$ cat src/rtl/bcd_conv_seq_if.sv
// ============================================================================
// Module      : bcd_conv_seq_if
// Description : Handshake and result bundle for the sequential binary-to-BCD
//               converter. The optional blank[] vector exists only when
//               BCD_CONV_BLANK_EN is defined.
// Revision    : 1.0 - initial release
// ============================================================================
`default_nettype none

interface bcd_conv_seq_if #(
    parameter int W      = 13,
    parameter int DIGITS = 4
);
    logic                  in_valid;
    logic                  in_ready;
    logic [W-1:0]          bin;
    logic                  out_valid;
    logic                  out_ready;
    logic [4*DIGITS-1:0]   bcd;
    logic                  ovf;
    logic                  busy;
`ifdef BCD_CONV_BLANK_EN
    logic [DIGITS-1:0]     blank;

    modport master (
        output in_valid, bin, out_ready,
        input  in_ready, out_valid, bcd, ovf, busy, blank
    );
    modport slave (
        input  in_valid, bin, out_ready,
        output in_ready, out_valid, bcd, ovf, busy, blank
    );
`else
    modport master (
        output in_valid, bin, out_ready,
        input  in_ready, out_valid, bcd, ovf, busy
    );
    modport slave (
        input  in_valid, bin, out_ready,
        output in_ready, out_valid, bcd, ovf, busy
    );
`endif
endinterface

`default_nettype wire

$ cat src/rtl/bcd_conv_seq.sv
// ============================================================================
// Module      : bcd_conv_seq
// Description : Sequential binary-to-BCD converter (double dabble), one shift
//               per clock, valid/ready on both sides, overflow flag when the
//               value does not fit in DIGITS digits.
//               Optional leading-zero blanking vector: BCD_CONV_BLANK_EN.
// Revision    : 1.0 - initial release
// ============================================================================
`default_nettype none

module bcd_conv_seq #(
    parameter int W      = 13,
    parameter int DIGITS = 4
) (
    input  wire logic        clk,
    input  wire logic        rst_n,
    bcd_conv_seq_if.slave    bus
);

    localparam int                 c_CNT_W = (W < 2) ? 1 : $clog2(W);
    localparam logic [c_CNT_W-1:0] c_LAST  = c_CNT_W'(W - 1);

    typedef enum logic [1:0] {
        S_IDLE  = 2'd0,
        S_SHIFT = 2'd1,
        S_DONE  = 2'd2
    } state_t;

    state_t                 r_state;
    state_t                 w_next;
    logic [c_CNT_W-1:0]     r_cnt;
    logic [W-1:0]           r_bin_sr;
    logic [4*DIGITS-1:0]    r_acc;
    logic                   r_ovf_acc;
    logic [4*DIGITS-1:0]    r_bcd;
    logic                   r_ovf;

    logic                   w_in_ready;
    logic                   w_out_valid;
    logic                   w_busy;
    logic                   w_accept;
    logic                   w_last;
    logic [4*DIGITS-1:0]    w_adj;
    logic [4*DIGITS-1:0]    w_acc_nxt;
    logic                   w_ovf_nxt;

    // Add-3 correction on every digit that is 5 or more before the shift
    for (genvar k = 0; k < DIGITS; k++) begin : g_digit
        assign w_adj[4*k +: 4] = (r_acc[4*k +: 4] >= 4'd5) ? (r_acc[4*k +: 4] + 4'd3)
                                                            : r_acc[4*k +: 4];
    end

    // The binary MSB enters digit 0; the bit leaving the top digit is a carry
    // worth 10^DIGITS, so it is remembered as overflow and otherwise dropped.
    assign w_acc_nxt = {w_adj[4*DIGITS-2:0], r_bin_sr[W-1]};
    assign w_ovf_nxt = r_ovf_acc | w_adj[4*DIGITS-1];
    assign w_last    = (r_cnt == c_LAST);
    assign w_accept  = bus.in_valid & w_in_ready;

    // State register
    always_ff @(posedge clk or negedge rst_n) begin
        if (!rst_n) begin
            r_state <= S_IDLE;
        end else begin
            r_state <= w_next;
        end
    end

    // Next-state and handshake decode
    always_comb begin
        w_next      = r_state;
        w_in_ready  = 1'b0;
        w_out_valid = 1'b0;
        w_busy      = 1'b0;
        case (r_state)
            S_IDLE: begin
                w_in_ready = 1'b1;
                if (bus.in_valid) begin
                    w_next = S_SHIFT;
                end
            end
            S_SHIFT: begin
                w_busy = 1'b1;
                if (w_last) begin
                    w_next = S_DONE;
                end
            end
            S_DONE: begin
                w_out_valid = 1'b1;
                // Taking the result frees the converter in the same cycle
                w_in_ready  = bus.out_ready;
                if (bus.out_ready) begin
                    w_next = bus.in_valid ? S_SHIFT : S_IDLE;
                end
            end
            default: begin
                w_next = S_IDLE;
            end
        endcase
    end

    // Shift datapath and result capture on the final shift
    always_ff @(posedge clk or negedge rst_n) begin
        if (!rst_n) begin
            r_cnt     <= '0;
            r_bin_sr  <= '0;
            r_acc     <= '0;
            r_ovf_acc <= 1'b0;
            r_bcd     <= '0;
            r_ovf     <= 1'b0;
        end else if (w_accept) begin
            r_cnt     <= '0;
            r_bin_sr  <= bus.bin;
            r_acc     <= '0;
            r_ovf_acc <= 1'b0;
        end else if (r_state == S_SHIFT) begin
            r_cnt     <= r_cnt + c_CNT_W'(1);
            r_bin_sr  <= r_bin_sr << 1;
            r_acc     <= w_acc_nxt;
            r_ovf_acc <= w_ovf_nxt;
            if (w_last) begin
                r_bcd <= w_acc_nxt;
                r_ovf <= w_ovf_nxt;
            end
        end
    end

`ifdef BCD_CONV_BLANK_EN
    logic [DIGITS-1:0] r_blank;
    logic [DIGITS-1:0] w_blank;

    // Digit k blanks when it and every digit above it is zero; digit 0 never blanks
    always_comb begin
        logic v_zero;
        w_blank = '0;
        v_zero  = 1'b1;
        for (int k = DIGITS - 1; k >= 1; k--) begin
            v_zero     = v_zero & (w_acc_nxt[4*k +: 4] == 4'd0);
            w_blank[k] = v_zero;
        end
    end

    // Blank vector is captured together with the digits
    always_ff @(posedge clk or negedge rst_n) begin
        if (!rst_n) begin
            r_blank <= '0;
        end else if ((r_state == S_SHIFT) && w_last && !w_accept) begin
            r_blank <= w_blank;
        end
    end

    assign bus.blank = r_blank;
`endif

    // In reset the converter must not advertise readiness
    assign bus.in_ready  = w_in_ready & rst_n;
    assign bus.out_valid = w_out_valid;
    assign bus.busy      = w_busy;
    assign bus.bcd       = r_bcd;
    assign bus.ovf       = r_ovf;

endmodule

`default_nettype wire
$ cat src/flat_wrapper.sv
// flat-port wrapper written by rule: the top's interface ports become plain ports
module bcd_conv_seq_flat 
#(
    parameter int W      = 13,
    parameter int DIGITS = 4
)
  (clk, rst_n, bus_in_valid, bus_bin, bus_out_ready, bus_in_ready, bus_out_valid, bus_bcd, bus_ovf, bus_busy);
  bcd_conv_seq_if #(.W(W), .DIGITS(DIGITS)) bus_i ();
  input  wire logic clk;
  input  wire logic rst_n;
  input wire logic [$bits(bus_i.in_valid)-1:0] bus_in_valid;
  input wire logic [$bits(bus_i.bin)-1:0] bus_bin;
  input wire logic [$bits(bus_i.out_ready)-1:0] bus_out_ready;
  output wire logic [$bits(bus_i.in_ready)-1:0] bus_in_ready;
  output wire logic [$bits(bus_i.out_valid)-1:0] bus_out_valid;
  output wire logic [$bits(bus_i.bcd)-1:0] bus_bcd;
  output wire logic [$bits(bus_i.ovf)-1:0] bus_ovf;
  output wire logic [$bits(bus_i.busy)-1:0] bus_busy;
  assign bus_i.in_valid = bus_in_valid;
  assign bus_i.bin = bus_bin;
  assign bus_i.out_ready = bus_out_ready;
  assign bus_in_ready = bus_i.in_ready;
  assign bus_out_valid = bus_i.out_valid;
  assign bus_bcd = bus_i.bcd;
  assign bus_ovf = bus_i.ovf;
  assign bus_busy = bus_i.busy;
  bcd_conv_seq #(.W(W), .DIGITS(DIGITS)) u_core (.clk(clk), .rst_n(rst_n), .bus(bus_i));
endmodule
$ cat config.mk
export PLATFORM = asap7
export DESIGN_NAME = bcd_conv_seq_flat
export DESIGN_NICKNAME = d
export VERILOG_FILES = /design/src/rtl/bcd_conv_seq_if.sv /design/src/rtl/bcd_conv_seq.sv /design/src/flat_wrapper.sv
export SDC_FILE = /design/constraint.sdc
export NUM_CORES = 1
export LEC_CHECK = 0
export ABC_CLOCK_PERIOD_IN_PS = 317
export BUFFER_PORTS_ARGS = -buffer_cell BUFx4_ASAP7_75t_R
export CELL_PAD_IN_SITES_DETAIL_PLACEMENT = 1
export CELL_PAD_IN_SITES_GLOBAL_PLACEMENT = 1
export CORE_AREA = 1 1 10.4 10.6
export CORNER = TC
export CTS_CLUSTER_SIZE = 14
export DETAILED_ROUTE_END_ITERATION = 8
export DIE_AREA = 0 0 11.4 11.6
export GPL_ROUTABILITY_DRIVEN = 0
export PLACE_DENSITY_LB_ADDON = 0.1
export SYNTH_ARGS = -nofsm -noshare
export SYNTH_HDL_FRONTEND = slang
export SYNTH_SLANG_ARGS = --single-unit
$ cat constraint.sdc
# times in ps, capacitances in fF
create_clock -name clk -period 317 [get_ports clk]
set_clock_uncertainty 15 [all_clocks]
set_input_delay 79.25 -clock clk [delete_from_list [all_inputs] [get_ports clk]]
set_output_delay 79.25 -clock clk [all_outputs]
set_load 0.5 [all_outputs]
==> flow_summary.ini, run 1 <==
[run_status]
status = completed

[final_layout]
nFillCells = 641
multi_input_area_sq_um = 16.56
drive_gt1_share_pct = 32.70
final_util_pct = 55.69
final_nets = 386
diodes = 0
register_area_sq_um = 20.09
final_cells = 440
area_delta_synth_final_pct = 22.88

[global_routing]
track_usage_pct = 7.789
grt_max_degree = 54
grt-ovfl-total = 0
first_global_vias = 2737
grt_pass1_wl_um = 1349

[synth]
synth_simple_gate_area_share_pct = 14.65
synth_compound_area_share_pct = 24.74
synth-main-ff-cell = DFFASRHQNx1
synthesis.area_sq_um = 40.01
synth_top_cell_by_area = DFFASRHQNx1
ys_seq_area_share_pct = 50.22
yosysTopAreaCellShare_pct = 50.22
netlist-cell-type-count = 31
synth_adder_area_share_pct = 0
yosysMostFrequentCell = DFFASRHQNx1
yosysWarnings = 1
yosys.area_share.xor_xnor_pct = 2.004
syn_inst = 269
synth_seq_cells = 53
synth_comb_area_leader = compound AO/OA/AOI/OAI gates
synth_area_leaders = DFFASRHQNx1 50%, AO21x1 4.4%, AO32x1 4.4%
async_reset_ff_share_pct = 100.0
synth_common_cells = 53 x DFFASRHQNx1, 38 x INVx1, 20 x AO21x1, 15 x AO32x1
avgSynthCellArea_sq_um = 0.1487

[critical_path]
crit_chain = BUFx3 > OA211x2 > BUFx4f
cp_data_arrival_time_ps = 218
cp-start-kind = flop
required_ps = 223
cp_max_fo = 4
slowest_delay_ps = 75
critPathTopFamily = flip-flops
end_kind = output pin
critPathKind = reg -> out
slowest_stage = DFFASRHQNx1
critical_path_buf_inv_count = 2

[clocking]
clk_latency_ps = 60
cts_root_buf = BUFx2
cts_sinks = 53
cts_tree = done
cts_buffers = 5
htree_levels = 2
cts_buffer_depth = 2
clk_pin_slew_ps = 49

[die]
die_y_um = 11.60
rows = 35
placeableCoreArea_sq_um = 88.28
die_w_um = 11.40
ios = 37
die_area_sq_um = 132.2
initial_core_util_pct = 45.32

[timing]
finalSetupTns_ps = 0
worst_slew_pin_slew_ps = 167.5
finalSetupViolCount = 0
finalCritPeriodShare_pct = 98.55
rsz0062_at_grt = yes
min_period_ps = 312.4
slew_violations = 0
finalHoldViolCount = 0
max_freq_ghz = 3.201
relSlewSlack_pct = 47.66

[routing]
routed_wirelength_um = 830
final_antenna_net_count = 0
drt_iter0_markers = 54
first_pass_iters = 3
vias_per_cell = 6.614
avgRoutedWirePerCell_um = 1.886
drcViolationCount = 0
dr_total_vias = 2910

[flow_run]
drv_cap = 0

[pwr]
powerDensity_nw_per_um2 = 20930
p_leak_nw = 33.42
ir_drop_mv = 4.933

[placed_design]
hpwl_um = 569.1
io_buffers = 36
dpl.cell_count = 422

[worst_hold_path]
min_path_type = in -> async
## metal layers
| layer | global-route usage (%) | share of wire, % | vias to the layer above | wire (um) |
|---|---|---|---|---|
| M2 | 18.31 | 40 | 1660 | 333 |
| M1 | - | - | 1071 | - |
| M6 | 0 | 0 | 0 | 0 |
| M3 | 15.75 | 49 | 158 | 407 |
| M7 | 0 | 0 | - | 0 |
| M4 | 2.453 | 8.8 | 21 | 73 |
| M5 | 1.495 | 1.8 | 0 | 15 |
## cell families after synthesis
group	Yosys count
AOI/OAI and AO/OA	92
and+or+nand+nor	62
buffers and inverters	56
DFF	53
xor gates and xnor gates	5
other	1
## layout make-up
type	instances	area share (%)
clock buffer	6	1.097
clock inverter	2	0.3262
sequential	53	40.87
tap	70	4.152
timing repair buffer	57	11.45
tie	53	4.715
inverter	40	3.707
multi-input combinational	159	33.69
## state kept, by name (all words and copies together), names as in the netlist
register          flops
u_core.bus.bcd       16
u_core.r_acc         16
u_core.r_bin_sr      13
u_core.r_cnt          4
u_core.r_state        2
u_core.bus.ovf        1
u_core.r_ovf_acc      1
## power by group
group          internal, mW  switching (mW)  total [mW]
logic                 0.298           0.239       0.537
registers             0.312          0.0860       0.398
clock network        0.0298          0.0645      0.0943
## per-stage QoR
stage | worst slack [ps] | hold WS (ps) | instance area (sq um) | total power [mW]
after floorplan | 54.58 | 39.28 | 42.28 | 0.8119
after global placement | 33.11 | 41.33 | 47.57 | 0.9200
after detailed placement | 27.94 | 41.86 | 47.57 | 0.9276
after CTS | 3.404 | 22.55 | 48.87 | 1.028
after global routing | -2.679 | 19.84 | 49.16 | 1.070
final | 4.597 | 15.34 | 49.16 | 1.029
## worst register-to-register path, stage by stage (launching register included)
cell	delay (ps)
DFFASRHQNx1	75
BUFx3	29
BUFx3	18
BUFx3	18
OR5x2	79
OR3x1	49
OAI21x1	10
## cells in the final DEF, fill, tap and decap left out, drive strengths merged, types with 2 or more instances in the layout
cell and count:
DFFASRHQN 53, AND4 4, OAI22 5, NOR2 8, INV 42, OAI21 8
NAND2 14, AND3 9, OR5 2, OR3 13, AO21 34, OA21 13
AOI21 10, XNOR2 4, OA211 7, AO32 15, TIEHI 53, BUF 63
AND2 9
## path summary, 6_finish.rpt
check	from	to	slack [ps]	cells past startpoint
min in group clk	bus_bin[0]	u_core.r_bin_sr[0]	24	2
min reg2reg	u_core.bus.bcd[1]	u_core.bus.bcd[1]	38	1
max in group asynchronous	rst_n	u_core.r_bin_sr[9]	208	2
max	u_core.r_state[0]	bus_in_ready	5	3
max reg2reg	u_core.r_state[0]	u_core.bus.bcd[13]	5	6
min	rst_n	u_core.bus.bcd[10]	15	2
## what timing repair did
action / in CTS / in global routing
hold buffers: 0 / 0
gates cloned: 1 / 0
endpoints found under the setup margin: 2 / 3
setup buffers: 6 / 3
pin swaps: 0 / 1
resized for setup: 0 / 2
(Power assumes the default switching activity.)
==> inputs of run 2 (changes only) <==
==> constraint.sdc (replaced) <==
# times in ps, capacitances in fF
create_clock -name clk -period 317 [get_ports clk]
set_clock_uncertainty 15 [all_clocks]
set_input_delay 31.7 -clock clk [delete_from_list [all_inputs] [get_ports clk]]
set_output_delay 31.7 -clock clk [all_outputs]
set_load 0.5 [all_outputs]
==> flow_summary.ini, run 2 (synthesis results as in run 1) <==
[clocking]
cts_resized = 0
cts_sinks = 53
cts_tree = done
cts_buffers = 5
cts_root_buf = BUFx2
cts_buffer_depth = 2
clk_pin_slew_ps = 49
clk_latency_ps = 59
htree_levels = 2

[critical_path]
critPathTopFamily = buffers and inverters
rr_worst_depth = 6
critical_path_buf_inv_count = 3
end_kind = output pin
critPathKind = reg -> out
required_ps = 270
cp-start-kind = flop
path_depth = 4
slowest_delay_ps = 70
slowest_stage = DFFASRHQNx1
crit_chain = BUFx3 > NAND2x1 > INVx2 > BUFx4
cp_max_fo = 19
cp_data_arrival_time_ps = 255

[routing]
avgRoutedWirePerCell_um = 1.793
vias_per_cell = 6.392
dr_total_vias = 2870
drcViolationCount = 0
first_pass_iters = 3
routed_wirelength_um = 805
drt_iter0_markers = 49
final_antenna_net_count = 0

[timing]
rsz0062_at_grt = no
worst_slew_pin_slew_ps = 178.4
finalSetupTns_ps = 0
relSlewSlack_pct = 44.26
finalSetupViolCount = 0
finalCritPeriodShare_pct = 95.07
max_freq_ghz = 3.318
finalHoldViolCount = 0
min_period_ps = 301.4
slew_violations = 0

[die]
ios = 37
rows = 35
die_w_um = 11.40
die_y_um = 11.60
initial_core_util_pct = 45.32
placeableCoreArea_sq_um = 88.28
die_area_sq_um = 132.2

[final_layout]
final_cell_mix = 53 x DFFASRHQNx1, 53 x TIEHIx1, 38 x INVx1
diodes = 0
drive_gt1_share_pct = 34.04
area_delta_synth_final_pct = 23.91
nFillCells = 638
final_util_pct = 56.15
final_nets = 396

[placed_design]
io_buffers = 36
hpwl_um = 559

[pwr]
sw_frac_of_total_pct = 37.71
seqPwrFrac_pct = 39.4
ir_drop_mv = 4.386
powerDensity_nw_per_um2 = 20400
power.net_switching_mw = 0.3813
finalPower_mw = 1.011
p_leak_nw = 33.00
clock_power_share_pct = 8.9
p_comb_share_pct = 51.7
p_int_mw = 0.6299

[global_routing]
grt_pass1_wl_um = 1348
grt_max_degree = 54
track_usage_pct = 7.684
first_global_vias = 2818
grt-ovfl-total = 0

[flow_run]
drv_cap = 0

[worst_hold_path]
holdPathStages = 4
min_path_type = in -> reg

[run_status]
status = completed
-- run 2: changes by cell type in the layout (fill, tap and decap cells not counted) --
cell / before / now
BUFx3: 18 / 13
BUFx6f: 2 / 0
INVx3: 1 / 0
INVx2: 2 / 1
BUFx2: 6 / 23
INVx1: 37 / 38
BUFx4f: 1 / 0
BUFx4: 35 / 36
-- run 2: worst paths after layout --
| check | to | startpoint | slack [ps] |
|---|---|---|---|
| worst max-delay path | bus_busy | u_core.r_state[1] | 16 |
| worst min-delay path | u_core.r_bin_sr[2] | bus_bin[2] | 10 |
| worst max register to register | u_core.r_acc[11] | u_core.r_state[0] | 30 |
| worst min register to register | u_core.bus.bcd[9] | u_core.bus.bcd[9] | 39 |
| max in group asynchronous | u_core.r_bin_sr[1] | rst_n | 224 |
| min in group asynchronous | u_core.r_acc[9] | rst_n | 13 |
-- run 2: metrics by stage --
step	worst slack, ps	hold slack (ps)	area, sq um	cells
global placement	40.97	41.57	47.46	422
floorplan	54.58	-4.463	42.28	321
detailed placement	35.42	41.38	47.46	422
global route	2.164	4.258	49.57	449
finish	15.63	9.569	49.57	449
CTS	15.09	1.067	49.43	447
-- run 2: worst reg2reg max path, stage delays in order, from the launching register on --
cell         delay [ps]
DFFASRHQNx1          71
BUFx3                29
OA211x2              49
AOI21x1              23
BUFx3                37
OA21x2               34
AO21x2               16
-- run 2: power groups by stage --
| stage | clock (mW) | combinational (mW) | sequential (mW) |
|---|---|---|---|
| floorplan | 0 | 0.428 | 0.384 |
| global placement | 0 | 0.510 | 0.407 |
| detailed placement | 0 | 0.515 | 0.408 |
| CTS | 0.0927 | 0.525 | 0.399 |
| global route | 0.0976 | 0.551 | 0.405 |
| finish | 0.0903 | 0.522 | 0.399 |
-- run 2: layout make-up --
cell class | count | area, sq um | area share, %
sequential | 53 | 20.09 | 40.53
multi-input combinational | 159 | 16.56 | 33.41
timing repair buffer | 67 | 6.124 | 12.35
tie | 53 | 2.318 | 4.676
tap | 70 | 2.041 | 4.118
inverter | 40 | 1.808 | 3.647
clock buffer | 6 | 0.5395 | 1.088
clock inverter | 1 | 0.08748 | 0.1765
-- run 2: repair_timing --
item                                    in CTS  in global routing
endpoints found under the setup margin       1                  0
hold buffers                                16                  2
endpoints found under the hold margin       15                  2
setup buffers                                2                  0
-- run 2: layer usage --
metal  vias up  wire (um)  GRT usage (%)
M7           -          0              0
M6           0          0              0
M5           0         16          1.495
M4          19         65          2.660
M3         128        414          16.49
M2        1633        309          16.69
M1        1090          -              -
==> inputs of run 3 (changes only) <==
--- a/config.mk
+++ b/config.mk
@@ -11,11 +11,12 @@
 export CELL_PAD_IN_SITES_GLOBAL_PLACEMENT = 1
 export CORE_AREA = 1 1 10.4 10.6
 export CORNER = TC
+export CTS_CLUSTER_DIAMETER = 5
 export CTS_CLUSTER_SIZE = 14
 export DETAILED_ROUTE_END_ITERATION = 8
 export DIE_AREA = 0 0 11.4 11.6
 export GPL_ROUTABILITY_DRIVEN = 0
-export PLACE_DENSITY_LB_ADDON = 0.1
+export PLACE_DENSITY_LB_ADDON = 0.05
 export SYNTH_ARGS = -nofsm -noshare
 export SYNTH_HDL_FRONTEND = slang
 export SYNTH_SLANG_ARGS = --single-unit
==> flow_summary.ini, run 3 (synthesis results as in run 1) <==
[pwr]
seqPwrFrac_pct = 38.3
clock_power_share_pct = 10.7
ir_drop_mv = 4.342
power.net_switching_mw = 0.3830
p_leak_nw = 33.82
p_comb_share_pct = 51.0
p_int_mw = 0.6549
powerDensity_nw_per_um2 = 20710
sw_frac_of_total_pct = 36.90

[routing]
vias_per_cell = 6.519
drt_iter0_markers = 91
avgRoutedWirePerCell_um = 1.832
first_pass_iters = 4
drcViolationCount = 0
final_antenna_net_count = 0
dr_total_vias = 2953
routed_wirelength_um = 830

[critical_path]
end_kind = output pin
critPathTopFamily = buffers and inverters
required_ps = 270
r2r-end = u_core.r_bin_sr[8]
r2r_slack_ps = 30
slowest_stage = DFFASRHQNx1
critical_path_buf_inv_count = 3
regToRegStartpoint = u_core.r_state[0]
slowest_delay_ps = 70
cp_data_arrival_time_ps = 252
cp-start-kind = flop
crit_chain = BUFx3 > NAND2x1 > INVx2 > BUFx4
rr_worst_depth = 5
critPathKind = reg -> out
cp_max_fo = 11

[die]
initial_core_util_pct = 45.32
die_y_um = 11.60
die_w_um = 11.40
placeableCoreArea_sq_um = 88.28
die_area_sq_um = 132.2
ios = 37
rows = 35

[final_layout]
diodes = 0
final_cells = 453
drive_gt1_share_pct = 34.73
final_nets = 399
final_cell_mix = 53 x DFFASRHQNx1, 53 x TIEHIx1, 38 x INVx1
area_delta_synth_final_pct = 25.25
nFillCells = 647

[flow_run]
drv_cap = 0

[placed_design]
io_buffers = 36
dpl.cell_count = 424
hpwl_um = 591.3
dp_slack_ps = 39.15

[global_routing]
grt-ovfl-total = 0
grt_pass1_wl_um = 1387
grt_max_degree = 32
track_usage_pct = 7.956
first_global_vias = 2840

[clocking]
cts_sinks = 53
clk_pin_slew_ps = 48
htree_levels = 2
cts_root_buf = BUFx2
cts_buffer_depth = 2
cts_tree = done
cts_resized = 0
clk_latency_ps = 59
cts_buffers = 5

[timing]
min_period_ps = 299.2
max_freq_ghz = 3.342
finalHoldViolCount = 0
worst_slew_pin_slew_ps = 104.9
layout_setup_ws_ps = 17.81
rsz0062_at_grt = no
finalSetupViolCount = 0
slew_violations = 0
finalSetupTns_ps = 0
worst_hold_slack_ps = 4.303
relSlewSlack_pct = 67.23
finalCritPeriodShare_pct = 94.38

[run_status]
status = completed

[worst_hold_path]
min_path_type = in -> async
-- run 3: changes by cell type in the layout (fill, tap and decap cells not counted) --
cell,delta
BUFx10,+1
BUFx2,+1
BUFx3,+2
BUFx8,+1
INVx4,-1
-- run 3: worst max-delay path by stage --
stage / from / cells after the start / end
global route: u_core.r_state[1] / 4 / bus_busy
finish: u_core.r_state[1] / 4 / bus_busy
floorplan: u_core.r_state[0] / 5 / u_core.r_acc[13]
global placement: u_core.r_state[0] / 4 / u_core.bus.bcd[11]
CTS: u_core.r_state[0] / 4 / bus_busy
detailed placement: u_core.r_state[0] / 4 / u_core.bus.bcd[11]
-- run 3: final cells by class --
| type | count | area, sq um | area share, % |
|---|---|---|---|
| flip-flops and latches | 53 | 20.09 | 40.09 |
| multi-input cells | 159 | 16.56 | 33.05 |
| repair buffers | 70 | 6.371 | 12.71 |
| tie cells | 53 | 2.318 | 4.626 |
| well taps | 70 | 2.041 | 4.073 |
| inverters | 40 | 1.808 | 3.608 |
| clock buffers | 8 | 0.9185 | 1.833 |
-- run 3: power by group through the flow --
stage	registers, mW	logic (mW)	clock network [mW]
2_1_floorplan	0.384	0.428	0
3_3_place_gp	0.406	0.516	0
3_5_place_dp	0.408	0.521	0
4_1_cts	0.398	0.532	0.113
5_1_grt	0.405	0.558	0.117
6_report	0.397	0.530	0.111
-- run 3: per-stage QoR --
step	instance area [sq um]	utilization [%]	power, mW
final	50.11	56.76	1.038
after global routing	50.11	56.76	1.080
after CTS	50.11	56.76	1.042
after detailed placement	47.63	53.96	0.9292
after global placement	47.63	53.96	0.9221
after floorplan	42.28	-	0.8119
-- run 3: what timing repair did --
item                                   in CTS  in global routing
setup endpoints to repair                   1                  0
setup buffers                               2                  0
hold buffers                               19                  0
endpoints found under the hold margin      37                  0
-- run 3: metal layers --
layer	global-route usage [%]	wire length [um]	part of all wire, %
M2	17.76	310	37
M3	16.99	433	52
M4	2.040	63	7.6
M5	1.838	23	2.8
M6	0	0	0
M7	0	0	0
-- run 3: worst register-to-register path, stage by stage, from the launching register on --
cell and delay (ps):
DFFASRHQNx1 70, BUFx3 29, OA211x2 48, AOI21x1 40, BUFx3 39, AO21x2 28
